`config.mk`:
```
export PLATFORM = asap7
export DESIGN_NAME = pc_fetch_ctrl
export DESIGN_NICKNAME = d
export VERILOG_FILES = /design/src/rtl/cpu_pkg.sv /design/src/rtl/next_pc_sel.sv /design/src/rtl/pc_fetch_ctrl.sv
export SDC_FILE = /design/constraint.sdc
export NUM_CORES = 1
export LEC_CHECK = 0
export BUFFER_PORTS_ARGS = -buffer_cell BUFx2_ASAP7_75t_R
export CORE_MARGIN = 1
export CORE_UTILIZATION = 35
export CORNER = TC
export DETAILED_ROUTE_END_ITERATION = 7
export HOLD_SLACK_MARGIN = 6.0
export PLACE_DENSITY = 0.54
export SLEW_MARGIN = 25
export SYNTH_ARGS = -nofsm -noshare
export SYNTH_HDL_FRONTEND = slang
export SYNTH_SLANG_ARGS = --single-unit
```
`constraint.sdc`:
```
# times in ps, capacitances in fF
create_clock -name clk -period 830 [get_ports clk]
set_input_delay 124.5 -clock clk [delete_from_list [all_inputs] [get_ports clk]]
set_output_delay 124.5 -clock clk [all_outputs]
set_load 10 [all_outputs]
```
`src/rtl/cpu_pkg.sv`:
```
// Shared types and widths for the fetch front end.
// State encoding, field widths and immediate sign-extension helper.
package cpu_pkg;

    localparam int WORD_W  = 32;
    localparam int IMM_W   = 16;
    localparam int JADDR_W = 26;

    typedef enum logic [1:0] {
        BOOT  = 2'd0,
        RUN   = 2'd1,
        HALT  = 2'd2,
        FAULT = 2'd3
    } state_t;

    function automatic logic [WORD_W-1:0] sext_imm(
        input logic [IMM_W-1:0] imm
    );
        return {{(WORD_W-IMM_W){imm[IMM_W-1]}}, imm};
    endfunction

endpackage

```
`src/rtl/next_pc_sel.sv`:
```
// Next-PC priority mux: halt > jump_reg > jump > branch > sequential.
// Ports: pc_plus1 and redirect inputs in; next_pc and halt_sel out.
module next_pc_sel
    import cpu_pkg::*;
(
    input  logic [WORD_W-1:0]  pc,
    input  logic [WORD_W-1:0]  pc_plus1,
    input  logic               halt,
    input  logic               jump_reg,
    input  logic [WORD_W-1:0]  rs_value,
    input  logic               jump,
    input  logic [JADDR_W-1:0] jump_address,
    input  logic               branch_taken,
    input  logic [IMM_W-1:0]   immediate,
    output logic [WORD_W-1:0]  next_pc,
    output logic               halt_sel
);

    logic [WORD_W-1:0] jmp_tgt;
    logic [WORD_W-1:0] br_tgt;

    // Jump keeps the upper region bits of the sequential address.
    assign jmp_tgt = {pc_plus1[WORD_W-1:JADDR_W], jump_address};
    assign br_tgt  = pc_plus1 + sext_imm(immediate);

    always_comb begin
        next_pc  = pc_plus1;
        halt_sel = 1'b0;
        priority case (1'b1)
            halt: begin
                next_pc  = pc;
                halt_sel = 1'b1;
            end
            jump_reg:     next_pc = rs_value;
            jump:         next_pc = jmp_tgt;
            branch_taken: next_pc = br_tgt;
            default:      next_pc = pc_plus1;
        endcase
    end

endmodule

```
`src/rtl/pc_fetch_ctrl.sv`:
```
// PC register, fetch FSM and fetched-instruction counter.
// Ports: redirect/stall/halt in; pc, pc_plus1, status, fetch_count out.
module pc_fetch_ctrl
    import cpu_pkg::*;
#(
    parameter logic [31:0] RESET_PC   = 32'd0,
    parameter int          IMEM_DEPTH = 32
) (
    input  logic               clk,
    input  logic               rst_n,
    input  logic               stall,
    input  logic               branch_taken,
    input  logic [IMM_W-1:0]   immediate,
    input  logic               jump,
    input  logic [JADDR_W-1:0] jump_address,
    input  logic               jump_reg,
    input  logic [WORD_W-1:0]  rs_value,
    input  logic               halt,
    output logic [WORD_W-1:0]  pc,
    output logic [WORD_W-1:0]  pc_plus1,
    output logic               fetch_valid,
    output logic               halted,
    output logic               fault,
    output logic [WORD_W-1:0]  fetch_count
);

    localparam logic [WORD_W-1:0] DEPTH = WORD_W'(IMEM_DEPTH);

    state_t            state_q, state_d;
    logic [WORD_W-1:0] pc_q, pc_d;
    logic [WORD_W-1:0] cnt_q, cnt_d;
    logic [WORD_W-1:0] next_pc;
    logic              halt_sel;

    assign pc_plus1 = pc_q + 32'd1;

    next_pc_sel u_sel (
        .pc           (pc_q),
        .pc_plus1     (pc_plus1),
        .halt         (halt),
        .jump_reg     (jump_reg),
        .rs_value     (rs_value),
        .jump         (jump),
        .jump_address (jump_address),
        .branch_taken (branch_taken),
        .immediate    (immediate),
        .next_pc      (next_pc),
        .halt_sel     (halt_sel)
    );

    always_ff @(posedge clk or negedge rst_n) begin
        if (!rst_n) begin
            state_q <= BOOT;
            pc_q    <= RESET_PC;
            cnt_q   <= '0;
        end else begin
            state_q <= state_d;
            pc_q    <= pc_d;
            cnt_q   <= cnt_d;
        end
    end

    always_comb begin
        state_d = state_q;
        pc_d    = pc_q;
        cnt_d   = cnt_q;
        unique case (state_q)
            BOOT: state_d = RUN;
            RUN: begin
                if (!stall) begin
                    cnt_d = cnt_q + 32'd1;
                    if (halt_sel) begin
                        state_d = HALT;
                    end else begin
                        // Out-of-range target is kept in pc for debug.
                        pc_d = next_pc;
                        if (next_pc >= DEPTH)
                            state_d = FAULT;
                    end
                end
            end
            HALT:  state_d = HALT;
            FAULT: state_d = FAULT;
            default: state_d = BOOT;
        endcase
    end

    assign pc          = pc_q;
    assign fetch_count = cnt_q;
    assign fetch_valid = (state_q == RUN);
    assign halted      = (state_q == HALT);
    assign fault       = (state_q == FAULT);

endmodule

```
==> impl_metrics.json, run 1 <==
{
  "cts_buffers": 9,
  "vias_per_cell": 8.13,
  "max_slew.worst_pin.slew_ps": 165,
  "arrival_ps": 636,
  "postCtsSetupBuffers": 0,
  "die_w_microns": 21.0,
  "final.setup_skew_ps": 4.63,
  "synth_cell_types": 43,
  "wire_per_inst_microns": 2.84,
  "gp_congestion": 0.597,
  "clkLatencyLatePin_ps": 66,
  "rsz0062_at_grt": "false",
  "cp_max_fo": 13,
  "hpwlAfterDp_microns": 3100,
  "core_sq_um": 352,
  "finalNetCount": 1332,
  "diodes": 0,
  "r2r-start": "pc[0]",
  "hold_viol": 0,
  "synth_top_cell_area_share_pct": 19.9,
  "synth_compound_area_share_pct": 31.4,
  "required_ps": 706,
  "synth_xor_area_share_pct": 8.92,
  "fmax_ghz": 1.31,
  "cts_hold_buffers": 0,
  "seqPwrFrac_pct": 23.0,
  "synth_common_cells": "114 x INVx1, 69 x OR3x1, 66 x DFFASRHQNx1, 66 x XNOR2x2, 64 x BUFx2",
  "initial_utilization_pct": 35.8,
  "cts_sinks": 66,
  "ant_nets": 0,
  "grt_max_degree": 67,
  "yosys_warnings": 1,
  "power_density_nw_per_um2": 3190,
  "layout-drive-gt1-share_pct": 40.3,
  "p_switching_mw": 0.232,
  "h-tree-depth": 3,
  "ys_ff_latch": 66,
  "post-route-util_pct": 41.1,
  "synth_cells": 1044,
  "switching_share_pct": 50.2,
  "relSlewSlack_pct": 48.4,
  "cts_max_path_buffers": 2,
  "finalSetupTns_ps": 0,
  "die_area_sq_um": 440,
  "synthMostInstantiatedCell": "INVx1",
  "setup_violations": 0,
  "first_global_vias": 9907,
  "hold_class": "in2async",
  "synth_area_per_cell_sq_um": 0.121,
  "io_pins": 180,
  "dieHeight_microns": 21.0,
  "ys_top_cells_by_area": "DFFASRHQNx1 20%, XNOR2x2 8.4%, OA21x2 5.1%",
  "p_int_mw": 0.230,
  "root_buffer": "BUFx4",
  "pwr-share-comb_pct": 60.6,
  "clk_pin_slew_worst_paths_ps": 25,
  "detail_route.first_pass.iterations": 3,
  "r2r-end": "state_q[1]",
  "finalMaxSlewViolations": 0,
  "criticalPathCategory": "reg2out",
  "grt_remaining_overflow": 0,
  "synth_comb_area_leader": "compound AO/OA/AOI/OAI gates",
  "ys.flop_type": "DFFASRHQNx1",
  "synth-async-reset-ratio_pct": 100,
  "synth_top_area_cell": "DFFASRHQNx1",
  "ys_seq_area_share_pct": 19.9,
  "vias": 11320,
  "p_leak_nw": 107,
  "min_period_ps": 761,
  "reg2reg_depth": 18,
  "reg2reg_slack_ps": 91,
  "detail_route.iter0.violations": 278,
  "wl_microns": 3950,
  "post_cts_resized": 0,
  "p_clk_share_pct": 16.4,
  "outcome": "completed",
  "worstSetupStartpointType": "flop",
  "crit_path_end_kind": "output port",
  "synthSimpleGateAreaFrac_pct": 30.5,
  "drc_errors": 0,
  "cts_tree": "done",
  "grt_pass1_wl_microns": 5780,
  "grt_usage_pct": 10.6,
  "maxCapViolCount": 0,
  "std_cell_rows": 69,
  "vdd.ir_drop.worst_mv": 0.994,
  "numPortBuffers": 179,
  "syn2layout_area_growth_pct": 15.0,
  "synth_adder_area_share_pct": 1.05,
  "dp_slack_ps": 94.8,
  "setup_ws_ps": 69.1,
  "fin_crit_sh_pct": 91.7,
  "syn-cell-area_sq_um": 126
}
## critical path, stage by stage (launching register included)
cell and delay (ps):
DFFASRHQNx1 88, OR4x1 70, OR4x1 89, OR3x1 81, OR3x1 66, OR3x1 50
OR3x1 41, NAND2x1 22, INVx1 16, BUFx2 38
## through the flow
stage                     cell area, sq um  std cells  total power [mW]  hold slack [ps]
after detailed placement               142       1373             0.386             71.6
final                                  145       1392             0.462             59.8
after global placement                 142       1373             0.387             72.8
after global routing                   145       1392             0.477             53.9
after CTS                              144       1389             0.462             71.2
after floorplan                        129       1109             0.335             68.6
## flip-flops by register name, summed over array words and instances, names as in the netlist
register / flops
fetch_count: 32
pc: 32
state_q: 2
## layer usage
| layer | vias up | routed length, microns | GRT usage (%) | share of wire (%) |
|---|---|---|---|---|
| M1 | 4126 | - | - | - |
| M2 | 6314 | 1550 | 26.0 | 39 |
| M3 | 774 | 1840 | 20.6 | 47 |
| M4 | 106 | 432 | 2.56 | 11 |
| M5 | 0 | 116 | 2.26 | 2.9 |
| M6 | 0 | 0 | 0 | 0 |
| M7 | - | 0 | 0 | 0 |
## cell families after synthesis
family	count (synthesis)
compound gates	316
buf+inv	186
simple gates	396
flops	66
fa+ha+maj	9
other cells	1
xor+xnor	70
## layout make-up
type                    count  area [sq um]
fillers                  1914           207
multi-input cells         791          90.4
flip-flops and latches     66          25.0
repair buffers            199          15.4
inverters                 116          5.10
well taps                 138          4.02
tie cells                  66          2.89
clock buffers              12          1.47
clock inverters             4         0.394
## power groups by stage
stage	logic, mW	registers [mW]	clock network (mW)
2_1_floorplan	0.235	0.100	0
3_3_place_gp	0.278	0.108	0
3_5_place_dp	0.278	0.108	0
4_1_cts	0.279	0.106	0.0776
5_1_grt	0.290	0.107	0.0800
6_report	0.280	0.106	0.0756
## how the worst max path moves through the flow
stage | from | slack [ps] | endpoint | depth (start not counted)
after floorplan | pc[0] | 65 | state_q[1] | 18
after global placement | immediate[0] | 97 | state_q[1] | 18
after detailed placement | immediate[0] | 95 | state_q[1] | 18
after CTS | pc[7] | 76 | pc_plus1[31] | 8
after global routing | pc[7] | 57 | pc_plus1[31] | 8
final | pc[7] | 69 | pc_plus1[30] | 9
## cell usage in the layout (no fill, tap or decap), drive strengths merged, types with 34 or more instances in the layout
master     synthesis  layout
AND3              36      36
AO21              55      55
INV              116     120
DFFASRHQN         66      66
OR4               38      38
OA21              63      63
AND2              55      55
OR3               69      69
OA211             36      36
NAND2             54      54
BUF               70     211
TIEHI              1      66
XNOR2             66      66
NOR2              34      34
No activity file was read; power rests on OpenSTA's default activity.
==> inputs of run 2 (changes only) <==
CORE_UTILIZATION = 58   (was 35)
PLACE_DENSITY = 0.82   (was 0.54)
==> impl_metrics.json, run 2 (synthesis results as in run 1) <==
{
  "core_sq_um": 214,
  "max_stage_delay_ps": 86,
  "cp-endpoint": "pc_plus1[31]",
  "seqPwrFrac_pct": 23.5,
  "dr_wl_m3_microns": 1730,
  "r2r-start": "pc[0]",
  "hold_viol": 0,
  "finalNetCount": 1325,
  "wl_microns": 3470,
  "wire_per_inst_microns": 2.56,
  "r2r-end": "state_q[1]",
  "path_common_cell": "OR3x1",
  "cts_hold_buffers": 0,
  "diodes": 0,
  "grt_remaining_overflow": 0,
  "numPortBuffers": 179,
  "path_cells": "OR4x1 -> OR4x1 -> OR3x1 -> OR3x1 -> OR3x1 -> OR3x1 -> XNOR2x2 -> BUFx2",
  "wl_m2_microns": 1090,
  "setup_violations": 0,
  "detail_route.first_pass.iterations": 4,
  "holdPathStages": 2,
  "reg2reg_depth": 18,
  "dieHeight_microns": 16.7,
  "finalSetupTns_ps": 0,
  "wl_m4_microns": 498,
  "clk_pin_slew_worst_paths_ps": 24,
  "maxCapViolCount": 0,
  "relSlewSlack_pct": 26.4,
  "hpwlAfterDp_microns": 2700,
  "fin_crit_sh_pct": 90.3,
  "std_cell_rows": 54,
  "die_area_sq_um": 280,
  "drc_errors": 0,
  "criticalPathCategory": "reg2out",
  "cts_tree": "done",
  "required_ps": 706,
  "p_leak_nw": 105,
  "rsz0062_at_grt": "false",
  "detail_route.iter0.violations": 480,
  "vias_per_cell": 8.34,
  "reg2reg_slack_ps": 91,
  "crit_slowest_cell": "DFFASRHQNx1",
  "setup.worst_path.start": "pc[7]",
  "h-tree-depth": 3,
  "cts_max_path_buffers": 2,
  "switching_share_pct": 49.8,
  "io_pins": 180,
  "fill_cells": 1227,
  "initial_utilization_pct": 58.8,
  "final.setup_skew_ps": 4.38,
  "clkLatencyLatePin_ps": 65,
  "holdWs_ps": 70.0,
  "fmax_ghz": 1.33,
  "grt_pass1_wl_microns": 5280,
  "hold_class": "reg2reg",
  "mostFrequentLayoutCells": "179 x BUFx2, 114 x INVx1, 69 x OR3x1",
  "grt_usage_pct": 14.6,
  "root_buffer": "BUFx4",
  "finalMaxSlewViolations": 0,
  "grt_max_degree": 67,
  "ant_nets": 0,
  "post-route-util_pct": 66.6,
  "syn2layout_area_growth_pct": 13.2,
  "arrival_ps": 625,
  "p_clk_share_pct": 15.9,
  "vias": 11297,
  "layout-drive-gt1-share_pct": 39.9,
  "vdd.ir_drop.worst_mv": 1.05,
  "cts_sinks": 66,
  "postCtsSetupBuffers": 0,
  "layout_commonest_cell": "BUFx2",
  "cp_max_fo": 13,
  "pwr-share-comb_pct": 60.6,
  "cts_buffers": 9,
  "min_period_ps": 749,
  "gp_congestion": 0.638,
  "die_w_microns": 16.7,
  "outcome": "completed",
  "max_slew.worst_pin.slew_ps": 236,
  "crit_path_end_kind": "output port",
  "post_cts_resized": 0,
  "worstSetupStartpointType": "flop",
  "first_global_vias": 10096,
  "p_int_mw": 0.228,
  "p_switching_mw": 0.227,
  "power_density_nw_per_um2": 3190
}
run 2: stage by stage:
step	cells	instance area, sq um	power (mW)	setup slack, ps
2_1_floorplan	1109	129	0.335	65.0
3_3_place_gp	1339	141	0.381	102
3_5_place_dp	1339	141	0.382	94.7
4_1_cts	1354	143	0.453	85.6
5_1_grt	1354	143	0.467	67.0
6_report	1354	143	0.455	80.5
run 2: power by group through the flow:
stage	Combinational [mW]	Sequential (mW)	Clock, mW
after CTS	0.274	0.106	0.0724
after global routing	0.284	0.108	0.0754
after global placement	0.272	0.108	0
after detailed placement	0.274	0.109	0
after floorplan	0.235	0.100	0
final	0.276	0.107	0.0724
run 2: cell type report:
cell class / instances / area [sq um] / share of cell area, %
inverters: 116 / 5.10 / 3.58
clock inverters: 3 / 0.248 / 0.174
flip-flops and latches: 66 / 25.0 / 17.6
multi-input cells: 791 / 90.4 / 63.5
well taps: 108 / 3.15 / 2.21
tie cells: 66 / 2.89 / 2.03
clock buffers: 12 / 1.50 / 1.05
repair buffers: 192 / 14.2 / 9.95
run 2: worst min path at each step:
stage	from	end	slack, ps
floorplan	pc[3]	pc[3]	69
global placement	pc[31]	pc[31]	71
detailed placement	pc[31]	pc[31]	70
CTS	pc[31]	pc[31]	70
global route	pc[31]	pc[31]	72
finish	pc[31]	pc[31]	70
run 2: layer usage:
metal  up-vias  track usage (%)  part of all wire, %
M3        1010             30.3                   50
M7           -                0                    0
M2        6043             32.7                   31
M6           0                0                    0
M5           2             4.31                  4.3
M1        4111                -                    -
M4         131             3.85                   14
run 2: worst max-delay path: cells and delay by family (launching register included):
family / cells / cell delay [ps]
flops: 1 / 86
simple gates: 6 / 389
xor+xnor: 1 / 36
buf+inv: 1 / 39
==> inputs of run 3 (changes only) <==
CORE_UTILIZATION = 57   (was 58)
GPL_ROUTABILITY_DRIVEN = 0   (was unset)
SYNTH_HIERARCHICAL = 1   (was unset)
SYNTH_MINIMUM_KEEP_SIZE = 0   (was unset)
==> impl_metrics.json, run 3 <==
{
  "outcome": "completed",
  "final.setup_skew_ps": 4.23,
  "fin_area_sq_um": 124,
  "cts_sinks": 66,
  "wire_per_inst_microns": 2.36,
  "detail_route.first_pass.iterations": 4,
  "die_area_sq_um": 248,
  "grt_remaining_overflow": 0,
  "dieHeight_microns": 15.7,
  "maxCapViolCount": 0,
  "first_global_vias": 8458,
  "fill_cells": 1053,
  "grt_pass1_wl_microns": 4260,
  "layout-drive-gt1-share_pct": 41.5,
  "cp_max_fo": 12,
  "crit_buf_inv": 0,
  "drc_errors": 0,
  "crit_path_end_kind": "flop",
  "hold_viol": 0,
  "detail_route.iter0.violations": 380,
  "clkLatencyLatePin_ps": 64,
  "max_stage_delay_ps": 78,
  "worstSetupStartpointType": "flop",
  "hpwlAfterDp_microns": 2270,
  "ys_top_cells_by_area": "DFFASRHQNx1 23%, XNOR2x2 11%, AO21x1 9.5%",
  "dr_wl_m3_microns": 1380,
  "vias": 9635,
  "r2r-start": "pc[1]",
  "synth_top_area_cell": "DFFASRHQNx1",
  "switching_share_pct": 49.2,
  "seqPwrFrac_pct": 22.2,
  "p_switching_mw": 0.237,
  "fin_crit_sh_pct": 91.4,
  "cts_buffers": 9,
  "layout_commonest_cell": "BUFx2",
  "p_leak_nw": 87.3,
  "min-delay-start": "fetch_count[30]",
  "critical_path.top_delay_family": "simple AND/OR/NAND/NOR gates",
  "p_int_mw": 0.244,
  "ys_ff_latch": 66,
  "root_buffer": "BUFx4",
  "finalMaxSlewViolations": 0,
  "synth_common_cells": "117 x AO21x1, 88 x INVx1, 73 x XNOR2x2, 66 x DFFASRHQNx1, 64 x NOR2x1",
  "finalNetCount": 1173,
  "required_ps": 888,
  "synthMostInstantiatedCell": "AO21x1",
  "wl_m4_microns": 369,
  "min_period_ps": 759,
  "wl_microns": 2830,
  "ys.flop_type": "DFFASRHQNx1",
  "vdd.ir_drop.worst_mv": 1.20,
  "post_cts_resized": 0,
  "wl_m2_microns": 914,
  "max_slew.worst_pin.slew_ps": 218,
  "p_clk_share_pct": 14.2,
  "cts_max_path_buffers": 2,
  "initial_utilization_pct": 58.2,
  "setup.worst_path.start": "pc[1]",
  "h-tree-depth": 3,
  "std_cell_rows": 50,
  "numPortBuffers": 179,
  "diodes": 0,
  "io_pins": 180,
  "synth_area_per_cell_sq_um": 0.121,
  "arrival_ps": 816,
  "core_sq_um": 185,
  "synth_top_cell_area_share_pct": 23.2,
  "setup_violations": 0,
  "relSlewSlack_pct": 32.0,
  "die_w_microns": 15.7,
  "yosys_warnings": 33,
  "cts_tree": "done",
  "finalSetupTns_ps": 0,
  "syn-cell-area_sq_um": 108,
  "ant_nets": 0,
  "power_density_nw_per_um2": 3870,
  "path_cells": "OR5x1 -> OR4x1 -> OR2x2 -> OR3x1 -> XNOR2x1 -> NOR2x1 -> AND2x2 -> AO21x1 -> AND2x2 -> OA211x2 -> AO21x1 -> XNOR2x2 -> OA211x2 -> AOI21x1 -> OR4x1 -> OR5x1 -> OR4x1 -> AO21x1",
  "postCtsSetupBuffers": 0,
  "ys_seq_area_share_pct": 23.2,
  "crit_slowest_cell": "DFFASRHQNx1",
  "cts_hold_buffers": 0,
  "clk_pin_slew_worst_paths_ps": 24,
  "mostFrequentLayoutCells": "179 x BUFx2, 117 x AO21x1, 88 x INVx1",
  "syn2layout_area_growth_pct": 15.5,
  "fmax_ghz": 1.32,
  "grt_usage_pct": 13.4,
  "grt_max_degree": 67,
  "rsz0062_at_grt": "false",
  "hold_class": "reg2reg",
  "synth-async-reset-ratio_pct": 100,
  "dpl_cell_area_sq_um": 123,
  "synth_cells": 887,
  "criticalPathCategory": "reg2reg",
  "holdWs_ps": 72.7,
  "synth_cell_types": 41,
  "vias_per_cell": 8.06,
  "pwr-share-comb_pct": 63.6
}
## run 3: through the flow
| stage | setup slack [ps] | util [%] | power [mW] | std cells |
|---|---|---|---|---|
| after floorplan | 3.06 | - | 0.362 | 952 |
| after global placement | 93.6 | 66.3 | 0.411 | 1180 |
| after detailed placement | 83.8 | 66.3 | 0.413 | 1180 |
| after CTS | 79.5 | 67.2 | 0.480 | 1196 |
| after global routing | 56.3 | 67.2 | 0.494 | 1196 |
| final | 71.4 | 67.2 | 0.481 | 1196 |
## run 3: worst paths after layout
path                              endpoint  slack, ps  cells past startpoint
setup / recovery                state_q[1]         71                     18
hold / removal             fetch_count[30]         73                      2
setup reg to reg                state_q[1]         71                     18
hold reg to reg            fetch_count[30]         73                      2
max in group asynchronous   fetch_count[8]        673                      2
min in group asynchronous           pc[30]        100                      2
## run 3: area by class of cell
type                    instances  area (sq um)  area share, %
tie cells                      66          2.89           2.32
flip-flops and latches         66          25.0           20.1
clock buffers                  11          1.30           1.04
repair buffers                186          13.7           11.0
inverters                      88          3.85           3.09
multi-input cells             674          74.4           59.8
well taps                     100          2.92           2.34
clock inverters                 5         0.437          0.351
## run 3: worst register-to-register path: stages, from the launching register on
cell	delay, ps
DFFASRHQNx1	78
OR5x1	64
OR4x1	65
OR2x2	52
OR3x1	45
XNOR2x1	49
NOR2x1	41
AND2x2	33
AO21x1	27
AND2x2	28
OA211x2	35
AO21x1	24
XNOR2x2	28
OA211x2	27
AOI21x1	13
OR4x1	41
OR5x1	47
OR4x1	34
AO21x1	21
## run 3: per-layer routing
layer,share of wire (%),track usage (%),vias to the layer above
M1,-,-,3480
M2,32,30.3,5093
M3,49,27.6,888
M4,13,2.62,174
M5,5.6,4.65,0
M6,0,0,0
M7,0,0,-
## run 3: power by group through the flow
stage | clock (mW) | combinational (mW) | sequential [mW]
4_1_cts | 0.0687 | 0.304 | 0.107
6_report | 0.0684 | 0.306 | 0.107
3_3_place_gp | 0 | 0.302 | 0.109
3_5_place_dp | 0 | 0.304 | 0.109
5_1_grt | 0.0717 | 0.315 | 0.108
2_1_floorplan | 0 | 0.256 | 0.107
## run 3: kinds of logic after synthesis
| group | synth area share [%] |
|---|---|
| flops | 23.2 |
| buf+inv | 7.67 |
| simple gates | 25.2 |
| xor+xnor | 15.9 |
| other cells | 0.0406 |
| compound gates | 26.8 |
| fa+ha+maj | 1.16 |
